$ cat config.mk
export PLATFORM = ihp-sg13g2
export DESIGN_NAME = mem_arbiter
export DESIGN_NICKNAME = d
export VERILOG_FILES = /design/src/rtl/mem_arb_pkg.sv /design/src/rtl/mem_arbiter.sv
export SDC_FILE = /design/constraint.sdc
export NUM_CORES = 1
export LEC_CHECK = 0
export ABC_AREA = 1
export BUFFER_PORTS_ARGS = -buffer_cell sg13g2_buf_4
export CORE_ASPECT_RATIO = 0.5
export CORE_MARGIN = 20
export CORE_UTILIZATION = 30
export CTS_CLUSTER_SIZE = 4
export DETAILED_ROUTE_END_ITERATION = 10
export RECOVER_POWER = 50
export SETUP_SLACK_MARGIN = 0.2
export SLEW_MARGIN = 40
export SYNTH_ARGS = -nofsm -noshare
export SYNTH_HDL_FRONTEND = slang
export SYNTH_SLANG_ARGS = --single-unit
export TNS_END_PERCENT = 10
$ cat constraint.sdc
create_clock -name clk -period 2.93 [get_ports clk]
set_clock_uncertainty 0.2 [all_clocks]
set_input_delay 0.1465 -clock clk [delete_from_list [all_inputs] [get_ports clk]]
set_output_delay 0.1465 -clock clk [all_outputs]
set_load 0.01 [all_outputs]
$ cat src/rtl/mem_arb_pkg.sv
// Shared types for the unified-memory arbiter.
//   arb_state_t : arbiter sequencing states (idle, access in flight, response cycle)
//   owner_t     : which pipeline port owns the current memory access
package mem_arb_pkg;

    typedef enum logic [1:0] {
        ARB_IDLE,
        ARB_BUSY,
        ARB_RESP
    } arb_state_t;

    typedef enum logic {
        OWN_I,
        OWN_D
    } owner_t;

endpackage

$ cat src/rtl/mem_arbiter.sv
// mem_arbiter: shares one single-port memory between the IF-stage fetch port
// (i_*) and the MEM-stage data port (d_*). Each access runs IDLE -> BUSY -> RESP.
// Data has priority over fetch, except that fetch is forced after MAX_D_STREAK
// consecutive data grants taken while fetch was waiting. A BUSY phase with no
// m_ack for TIMEOUT cycles is aborted and answered with err=1, rdata=0.
// Ports:
//   clk, rst                      clock, asynchronous active-high reset
//   i_req/i_addr                  fetch request, held until i_rvalid
//   i_gnt/i_rvalid/i_rdata/i_err  fetch accept pulse, completion pulse, data, timeout flag
//   i_stall                       i_req & ~i_rvalid
//   d_req/d_we/d_addr/d_wdata     data request, held until d_rvalid
//   d_gnt/d_rvalid/d_rdata/d_err  data accept pulse, completion pulse, load data, timeout flag
//   d_stall                       d_req & ~d_rvalid
//   m_req/m_we/m_addr/m_wdata     memory request, held until m_ack
//   m_ack/m_rdata                 memory completion and read data (same cycle)
module mem_arbiter
    import mem_arb_pkg::*;
#(
    parameter int ADDR_W       = 32,
    parameter int DATA_W       = 32,
    parameter int MAX_D_STREAK = 4,
    parameter int TIMEOUT      = 255
) (
    input  logic              clk,
    input  logic              rst,
    input  logic              i_req,
    input  logic [ADDR_W-1:0] i_addr,
    output logic              i_gnt,
    output logic              i_rvalid,
    output logic [DATA_W-1:0] i_rdata,
    output logic              i_err,
    output logic              i_stall,
    input  logic              d_req,
    input  logic              d_we,
    input  logic [ADDR_W-1:0] d_addr,
    input  logic [DATA_W-1:0] d_wdata,
    output logic              d_gnt,
    output logic              d_rvalid,
    output logic [DATA_W-1:0] d_rdata,
    output logic              d_err,
    output logic              d_stall,
    output logic              m_req,
    output logic              m_we,
    output logic [ADDR_W-1:0] m_addr,
    output logic [DATA_W-1:0] m_wdata,
    input  logic              m_ack,
    input  logic [DATA_W-1:0] m_rdata
);

    localparam int SW = $clog2(MAX_D_STREAK + 1);
    localparam int TW = (TIMEOUT > 0) ? $clog2(TIMEOUT + 1) : 1;
    localparam logic [SW-1:0] S_MAX  = SW'(MAX_D_STREAK);
    // Abort fires in the TIMEOUT-th BUSY cycle, i.e. when the count of
    // ack-less cycles already seen equals TIMEOUT-1.
    localparam logic [TW-1:0] T_LAST = TW'((TIMEOUT > 0) ? TIMEOUT - 1 : 0);

    arb_state_t    state;
    owner_t        owner;
    logic [SW-1:0] streak;
    logic [TW-1:0] tcnt;
    logic          fetch_forced;

    assign i_stall      = i_req & ~i_rvalid;
    assign d_stall      = d_req & ~d_rvalid;
    assign fetch_forced = i_req && (streak == S_MAX);

    always_ff @(posedge clk or posedge rst) begin
        if (rst) begin
            state    <= ARB_IDLE;
            owner    <= OWN_I;
            streak   <= '0;
            tcnt     <= '0;
            i_gnt    <= 1'b0;
            i_rvalid <= 1'b0;
            i_rdata  <= '0;
            i_err    <= 1'b0;
            d_gnt    <= 1'b0;
            d_rvalid <= 1'b0;
            d_rdata  <= '0;
            d_err    <= 1'b0;
            m_req    <= 1'b0;
            m_we     <= 1'b0;
            m_addr   <= '0;
            m_wdata  <= '0;
        end else begin
            i_gnt    <= 1'b0;
            d_gnt    <= 1'b0;
            i_rvalid <= 1'b0;
            d_rvalid <= 1'b0;
            i_err    <= 1'b0;
            d_err    <= 1'b0;
            unique case (state)
                ARB_IDLE: begin
                    if (i_req || d_req) begin
                        if (d_req && !fetch_forced) begin
                            owner   <= OWN_D;
                            m_addr  <= d_addr;
                            m_we    <= d_we;
                            m_wdata <= d_wdata;
                            d_gnt   <= 1'b1;
                            // Streak only counts grants that made fetch wait.
                            if (!i_req)
                                streak <= '0;
                            else if (streak != S_MAX)
                                streak <= streak + SW'(1);
                        end else begin
                            owner   <= OWN_I;
                            m_addr  <= i_addr;
                            m_we    <= 1'b0;
                            m_wdata <= '0;
                            i_gnt   <= 1'b1;
                            streak  <= '0;
                        end
                        m_req <= 1'b1;
                        tcnt  <= '0;
                        state <= ARB_BUSY;
                    end
                end
                ARB_BUSY: begin
                    // A real ack beats a same-cycle timeout abort.
                    if (m_ack) begin
                        m_req <= 1'b0;
                        state <= ARB_RESP;
                        if (owner == OWN_I) begin
                            i_rvalid <= 1'b1;
                            i_rdata  <= m_rdata;
                        end else begin
                            d_rvalid <= 1'b1;
                            if (!m_we)
                                d_rdata <= m_rdata;
                        end
                    end else if ((TIMEOUT != 0) && (tcnt == T_LAST)) begin
                        m_req <= 1'b0;
                        state <= ARB_RESP;
                        if (owner == OWN_I) begin
                            i_rvalid <= 1'b1;
                            i_err    <= 1'b1;
                            i_rdata  <= '0;
                        end else begin
                            d_rvalid <= 1'b1;
                            d_err    <= 1'b1;
                            d_rdata  <= '0;
                        end
                    end else begin
                        tcnt <= tcnt + TW'(1);
                    end
                end
                ARB_RESP: begin
                    state <= ARB_IDLE;
                end
                default: begin
                    state <= ARB_IDLE;
                end
            endcase
        end
    end

    // The owning requester must keep its request up for the whole access.
    req_held_while_busy: assert property (
        @(posedge clk) disable iff (rst)
        (state == ARB_BUSY) |-> ((owner == OWN_I) ? i_req : d_req)
    );

endmodule

* After elaboration in Yosys (flattened, before gate mapping) *
Cells that the tools add are included.

word-level totals
  word-level logic and storage cells = 92
  bits in registers = 150
  input bits = 134
  output and inout port bits = 138

operators by class
  multiplexer cells = 45
  reduce and logical (&&, ||, !) cells = 14
  $add $sub $neg = 2
  equal/unequal tests = 10
  bitwise logic cells = 5

operator list
  operator               count
  $mux W32               11
  $mux W8                3
  $mux W1                22
  $pmux W8 S2            1
  $mux W3                3
  $reduce_and A3 Y1      3
  $add A8 B1 Y8 const B  1
  $eq A8 B8 Y1 const B   1
  $ne A2 B2 Y1 const B   4
  $reduce_and A4 Y1      2
  $mux W2                3
  $ne A3 B3 Y1 const B   2
  $pmux W2 S2            1
  $reduce_and A2 Y1      2
  $reduce_bool A2 Y1     2
  $add A3 B1 Y3 const B  1
  $eq A3 B3 Y1 const B   1
  $ne A3 B2 Y1 const B   1
  $not A1 Y1             3
  $and A1 B1 Y1          2
  $eq A2 B1 Y1 const B   1
  $logic_and A1 B1 Y1    2
  $logic_not A2 Y1       1
  $pmux W1 S2            1
  2 further kinds        2

* Depth between registers and ports, before layout *
Gate-level depths: netlist of the first run.

  word-level depth = 7
  depth in mapped cells = 11
  gate-level depth less buffers = 9

* Worst setup path before layout of the first run *
OpenSTA, ideal clock, no wires.

  kind = flip-flop to flip-flop
  start point = register tcnt[4]
  end point = register i_rdata[11]
  period minus slack after synthesis = 1,212 ps
  buffers on the path = 3
  data required time = 2,602 ps
  data arrival time = 884 ps
  path slack = 1,718 ps
  setup time = 128 ps
  stages on the path, launching flop included = 10
  path through = dfrbpq_1 -> nand2_1 -> nor2_2 -> nand2_2 -> a21oi_2 -> buf_8 -> nand2_2 -> buf_8 -> buf_8 -> o21ai_1

on the way
  cells in the longest elaborated chain, start to end = 3

RTL lines
  what                                 line                text
  start: declaration                   mem_arbiter.sv:60   logic [TW-1:0] tcnt;
  start signal: assignment             mem_arbiter.sv:145  tcnt <= tcnt + TW'(1);
  $eq A8 B8 Y1                         mem_arbiter.sv:132  end else if ((TIMEOUT != 0) && (tcnt == T_LAST)) begin
  $reduce_bool A2 Y1 (no source line)  -
  $reduce_and A3 Y1 (no source line)   -
  end signal: assignment               mem_arbiter.sv:126  i_rdata <= m_rdata;
  end: declaration                     mem_arbiter.sv:30   output logic [DATA_W-1:0] i_rdata,

No other way between the ends.
A chain may end at the register's enable or synchronous reset.

* Final worst setup path of the first run *
  start point = input port i_req
  end point = register m_addr[25]

on the way
  cells in the longest elaborated chain, start to end = 4

RTL lines
  what                    line                text
  start: declaration      mem_arbiter.sv:26   input logic i_req,
  $logic_and A1 B1 Y1     mem_arbiter.sv:65   assign fetch_forced = i_req && (streak == S_MAX);
  $logic_not A1 Y1        mem_arbiter.sv:95   if (d_req && !fetch_forced) begin
  $logic_and A1 B1 Y1     mem_arbiter.sv:95
  $mux W32                mem_arbiter.sv:95
  end signal: assignment  mem_arbiter.sv:97   m_addr <= d_addr;
  end signal: assignment  mem_arbiter.sv:108  m_addr <= i_addr;
  end: declaration        mem_arbiter.sv:44   output logic [ADDR_W-1:0] m_addr,

Parallel ways exist; a longest one is shown, timed or not.

==> impl_metrics.ini, run 1 <==
[status]
status = finished with violations
violations = max-fanout violations

[synth]
yosys.area_share.simple_pct = 24.3
synth-compound-area-share_pct = 6.78
synthXorXnorAreaFrac_pct = 0
synth_comb_area_leader = simple AND/OR/NAND/NOR gates
synth.cell_area_um2 = 12000
syn_area_per_cell_um2 = 16.3
synth_seq_cells = 150
syn_nets = 871
yosysSeqAreaShare_pct = 61.2
synthMuxAreaShare_pct = 0
yosysWarningCount = 1
synth_cell_types = 23
synthCells = 737

[cts]
cts_buffers = 49
h-tree-depth = 5
post_cts_resized = 0
cts_root_buffer = buf_16
cts_tree = built
cts.sinks = 150
cts_buffer_depth = 3
clk_pin_slew_worst_paths_ns = 0.02
clkLatencyLatePin_ns = 0.28

[cells_and_area]
drive_gt1_share_pct = 15.1
diodes = 0
area_growth_pct = 65.8
fin_nets = 1367

[die]
die_w_um = 323
ioPinCount = 272
num_rows = 36
die_h_um = 181
initial_core_util_pct = 31.2
core_um2 = 38500
dieArea_um2 = 58600
tap_cells = 0

[detailed_routing]
dr_wl_metal4_um = 819
wl_metal3_um = 11100
route.vias.total = 6686
drc_errors = 0
vias_per_cell = 5.39
wirelength_um = 34300
drtIter0Drc = 294
antenna_left = 0
dr.pass1.iters = 4
wl_metal2_um = 22500
wl_per_cell_um = 27.7

[place]
portBuffers = 271
hpwlAfterDp_um = 26000
gp_congestion = 0.539

[worst_setup_path]
arrival_ns = 2.14
path_class = in -> reg
start_kind = input port
crit_chain = dlygate4sd3_1 > buf_4 > o21ai_1 > buf_1 > buf_1 > buf_1 > buf_1 > nand2_1 > nand3_1 > dlygate4sd3_1
timing.critical_path.slowest_stage_cell = dlygate4sd3_1
max_stage_delay_ns = 0.37
required_ns = 2.89
cp_common_cell = buf_1
end_kind = register
rr_worst_depth = 9
worstPathBufferInverterCount = 7
worst-path-stages = 10
cpLargestDelayFamily = buffers and inverters
critPathMaxFanout = 8

[global_route]
grt_max_degree = 17
grt_pass1_vias = 7030
grt_remaining_overflow = 0
grt_first_pass_wirelength_um = 52100
grtUsageTotal_pct = 7.63
grt_antenna_before_repair = 0

[worst_hold_path]
min_delay_path_depth = 5
hold_path.class = in -> reg

[timing]
worst_slew_pin_slew_ns = 0.370
final.min_clock_period_ns = 2.18
max_freq_mhz = 459
drv_fanout = 1
slew_viol_final = 0
worst_hold_slack_ns = 0.0346
rsz0062_at_grt = false
hold_viol = 0
fin_tns_setup_ns = 0
period_share_pct = 74.4
setup_viol_count_final = 0
relSlewSlack_pct = 85.2

[power_and_ir_drop]
vdd_drop_max_mv = 23.4
power_density_nw_per_um2 = 482
total_leakage_power_nw = 1360

[job]
max_cap_viol_count = 0
## worst reg2reg max path, stage by stage (launching register included)
cell           delay, ns
dfrbpq_1            0.17
nor2_1              0.11
o21ai_1             0.14
buf_1               0.20
nor2_1              0.20
buf_1               0.23
buf_1               0.20
nand2_1             0.07
nand3_1             0.05
dlygate4sd3_1       0.37
## layer usage
metal | part of all wire (%) | vias up | global-route usage (%)
Metal5 | 0 | - | 0
Metal1 | - | 3450 | -
Metal4 | 2.4 | 0 | 0.138
Metal2 | 65 | 3112 | 22.7
Metal3 | 32 | 124 | 9.09
## cells in the mapped netlist
cell type / count / area share (%)
nor2_1: 11 / 0.66
nor3_1: 4 / 0.30
nand2_1: 273 / 16
nand2b_1: 2 / 0.15
buf_8: 5 / 0.98
and2_1: 2 / 0.15
a21o_1: 1 / 0.11
a21oi_2: 2 / 0.24
a22oi_1: 1 / 0.090
a21oi_1: 8 / 0.60
nand3_1: 35 / 2.6
nor2b_1: 4 / 0.30
buf_4: 3 / 0.36
inv_2: 1 / 0.060
nor2_2: 2 / 0.18
buf_1: 16 / 0.97
nand4_1: 33 / 3.0
buf_2: 23 / 1.7
nand2_2: 3 / 0.27
nand3b_1: 1 / 0.11
inv_1: 81 / 3.7
o21ai_1: 76 / 5.7
dfrbpq_1: 150 / 61
## state kept, by name, indices dropped and copies added, names as in the netlist
| name | count |
|---|---|
| m_wdata | 32 |
| i_gnt | 1 |
| state | 2 |
| m_req | 1 |
| i_err | 1 |
| i_rvalid | 1 |
| tcnt | 8 |
| d_err | 1 |
| m_addr | 32 |
| m_we | 1 |
| i_rdata | 32 |
| d_gnt | 1 |
| owner | 1 |
| streak | 3 |
| d_rdata | 32 |
| d_rvalid | 1 |
## path summary, 6_finish.rpt
kind / from / to / slack, ns
min in group asynchronous: rst / d_rdata[1]$_DFFE_PP0P_ / 0.57
setup / recovery: i_req / m_addr[25]$_DFFE_PP0P_ / 0.75
hold / removal: d_req / streak[1]$_DFFE_PP0P_ / 0.03
setup reg to reg: state[0]$_DFFE_PP0P_ / m_addr[25]$_DFFE_PP0P_ / 0.87
hold reg to reg: tcnt[6]$_DFFE_PP0P_ / tcnt[6]$_DFFE_PP0P_ / 0.08
max in group asynchronous: rst / m_wdata[22]$_DFFE_PP0P_ / 1.16
## what timing repair did
action	in CTS	in global routing
endpoints found under the hold margin	134	0
setup endpoints to repair	0	0
setup buffers	0	0
hold buffers	141	0
## stage by stage
stage / cells / util, % / setup WS [ns] / area (µm²) / power (W)
after global routing: 1241 / 51.7 / 0.581 / 19900 / 0.0100
after detailed placement: 1041 / 41.7 / 1.18 / 16000 / 0.00631
after CTS: 1241 / 53.6 / 0.736 / 20600 / 0.0100
final: 1241 / 51.7 / 0.751 / 19900 / 0.00960
after floorplan: 737 / - / 1.07 / 12000 / 0.00503
after global placement: 1041 / 41.7 / 1.22 / 16000 / 0.00628
## where the power goes
part / internal (W) / total (W) / switching [W]
logic: 0.00108 / 0.00222 / 0.00114
clock network: 0.00243 / 0.00328 / 0.000852
registers: 0.00384 / 0.00410 / 0.000257
## cell type report
type	instances	area, µm²
fill	2067	18600
clock inverter	10	54.4
inverter	82	448
timing repair buffer	492	6110
clock buffer	49	2220
sequential	150	7350
multi-input combinational	458	3720
## cells in the final DEF, fill, tap and decap left out
cell type      netlist  layout
nand2_1            273     273
buf_1               16     177
dfrbpq_1           150     150
dlygate4sd3_1        0     141
buf_4                3     132
inv_1               81      91
o21ai_1             76      76
buf_16               0      49
dlygate4sd2_1        0      42
nand3_1             35      35
nand4_1             33      33
nor2_1              11      11
a21oi_1              8       9
nor2b_1              4       4
nor3_1               4       4
nand2_2              3       3
nor2_2               2       2
nand2b_1             2       2
and2_1               2       2
a21oi_2              2       1
a22oi_1              1       1
inv_2                1       1
a21o_1               1       1
nand3b_1             1       1
## logic make-up after synthesis
family                 Yosys count
DFF                            150
and+or+nand+nor                370
buffers and inverters          129
AOI/OAI and AO/OA               88
Note: power is estimated with default switching activity, not from simulation.
==> run 2: changes to the inputs <==
Clock period 2.93 ns to 2.15 ns, I/O delays scaled along.
==> run 2 against run 1 <==
The flow still finishes with violations (max-fanout violations). Hold slack better by 0.048 ns. Register-to-register slack worse by 0.62 ns. Clock power up 37%. Setup slack worse by 0.50 ns. Count of clock-buffer cells in the layout unchanged. Critical path depth down 2. Sequential share of layout area down 0.51 points. First-iteration DRC count up 34%. Critical endpoint is now m_addr[4]$_DFFE_PP0P_. Largest cell class unchanged.
==> impl_metrics.ini, run 2 (synthesis gave the netlist of run 1 again) <==
[timing]
relSlewSlack_pct = 83.3
max_freq_mhz = 527
fin_tns_setup_ns = 0
hold_viol = 0
final.min_clock_period_ns = 1.90
slew_viol_final = 0
drv_fanout = 1
setup_viol_count_final = 0
period_share_pct = 88.2
worst_slew_pin_slew_ns = 0.419
rsz0062_at_grt = true

[status]
status = finished with violations
violations = max-fanout violations

[detailed_routing]
vias_per_cell = 5.43
wl_metal3_um = 11100
drtIter0Drc = 393
wl_per_cell_um = 28.0
antenna_left = 0
drc_errors = 0
wirelength_um = 35400
dr_wl_metal4_um = 1120
route.vias.total = 6879
dr.pass1.iters = 4
wl_metal2_um = 23200

[cts]
h-tree-depth = 5
cts.sinks = 150
cts_root_buffer = buf_16
cts_buffers = 49
clk_pin_slew_worst_paths_ns = 0.02
cts_tree = built
clkLatencyLatePin_ns = 0.28
cts_buffer_depth = 3

[power_and_ir_drop]
p_int_w = 0.00998
power_density_nw_per_um2 = 648
p_total_w = 0.0131
p_sw_w = 0.00311
switching_share_pct = 23.7
pwr-share-comb_pct = 23.0
total_leakage_power_nw = 1340
p_seq_share_pct = 42.6
vdd_drop_max_mv = 6.51
clkPwrFrac_pct = 34.4

[die]
ioPinCount = 272
dieArea_um2 = 58600
num_rows = 36
die_h_um = 181
die_w_um = 323
core_um2 = 38500
initial_core_util_pct = 31.2
tap_cells = 0

[place]
hpwlAfterDp_um = 25800
gp_congestion = 0.535
portBuffers = 271

[worst_setup_path]
max_stage_delay_ns = 0.38
required_ns = 2.11
cp_common_cell = dlygate4sd3_1
worstPathBufferInverterCount = 3
worst-r2r-setup-slack_ns = 0.25
timing.critical_path.slowest_stage_cell = dlygate4sd3_1
arrival_ns = 1.86
end_kind = register
path_class = reg -> reg
critPathMaxFanout = 7
cpLargestDelayFamily = buffers and inverters
crit_chain = nor2_1 > o21ai_1 > a21oi_1 > buf_8 > nand2_1 > dlygate4sd3_1 > nand3_1 > dlygate4sd3_1
start_kind = register

[cells_and_area]
seq_area_um2 = 7350
drive_gt1_share_pct = 15.0
fill_cells = 2097
final_cell_mix = nand2_1 (274), buf_1 (191), dlygate4sd3_1 (151)
fin_nets = 1393
multi_input_area_um2 = 3710
area_growth_pct = 68.1
final_common_cell = nand2_1
diodes = 0

[global_route]
grt_pass1_vias = 6967
grt_max_degree = 17
grt_remaining_overflow = 0
grtUsageTotal_pct = 7.77
grt_first_pass_wirelength_um = 52600
grt_antenna_before_repair = 0

[job]
max_cap_viol_count = 0

[worst_hold_path]
hold_path.class = reg -> reg
-- run 2: cell types whose count changed in the layout (fill, tap and decap cells not counted) --
cell and change:
buf_8 +1, dlygate4sd3_1 +10, nand2_2 -1, buf_1 +14
buf_2 +3, a21oi_1 +1, dlygate4sd2_1 -2, a21oi_2 -1
nand2_1 +1
-- run 2: final cells by class --
cell class	instances	share of cell area, %
inverters	82	2.22
flip-flops and latches	150	36.4
repair buffers	518	31.7
clock inverters	10	0.270
clock buffers	49	11.0
multi-input cells	458	18.4
-- run 2: worst paths after layout --
| check | start | to | cells after the start |
|---|---|---|---|
| setup / recovery | state[0]$_DFFE_PP0P_ | m_addr[4]$_DFFE_PP0P_ | 8 |
| hold / removal | tcnt[6]$_DFFE_PP0P_ | tcnt[6]$_DFFE_PP0P_ | 2 |
| setup reg to reg | state[0]$_DFFE_PP0P_ | m_addr[4]$_DFFE_PP0P_ | 8 |
| hold reg to reg | tcnt[6]$_DFFE_PP0P_ | tcnt[6]$_DFFE_PP0P_ | 2 |
| max in group asynchronous | rst | d_rdata[20]$_DFFE_PP0P_ | 6 |
| min in group asynchronous | rst | m_wdata[8]$_DFFE_PP0P_ | 3 |
-- run 2: per-layer routing --
layer	share of wire [%]	vias up	GRT usage, %
Metal5	0	-	0
Metal4	3.2	0	0.160
Metal3	31	158	9.13
Metal2	65	3215	23.3
Metal1	-	3506	-
-- run 2: repair_timing --
action / 4_1_cts / 5_1_grt
gates resized for setup: 0 / 4
endpoints found under the hold margin: 140 / 1
endpoints found under the setup margin: 0 / 14
hold buffers: 150 / 1
setup buffers: 0 / 6
-- run 2: worst reg2reg max path, stage delays in order (launching register included) --
cell and delay, ns:
dfrbpq_1 0.17, nor2_1 0.11, o21ai_1 0.21, a21oi_1 0.15, buf_8 0.12, nand2_1 0.04, dlygate4sd3_1 0.38, nand3_1 0.04
dlygate4sd3_1 0.36
-- run 2: stage by stage --
step / hold slack (ns) / setup WS (ns) / std cells / cell area, µm² / utilization, %
after global placement: 0.0731 / 0.557 / 1051 / 16100 / 41.9
after global routing: 0.103 / 0.0940 / 1267 / 20200 / 52.5
after floorplan: 0.00689 / 0.330 / 737 / 12000 / -
after CTS: 0.00899 / 0.211 / 1260 / 20800 / 54.2
after detailed placement: 0.0767 / 0.484 / 1051 / 16100 / 41.9
final: 0.0826 / 0.253 / 1267 / 20200 / 52.5
-- run 2: power groups by stage --
stage / sequential, W / combinational [W] / clock [W]
detailed placement: 0.00566 / 0.00297 / 0
global placement: 0.00564 / 0.00294 / 0
global route: 0.00567 / 0.00331 / 0.00467
finish: 0.00558 / 0.00301 / 0.00450
floorplan: 0.00574 / 0.00111 / 0
CTS: 0.00564 / 0.00343 / 0.00454
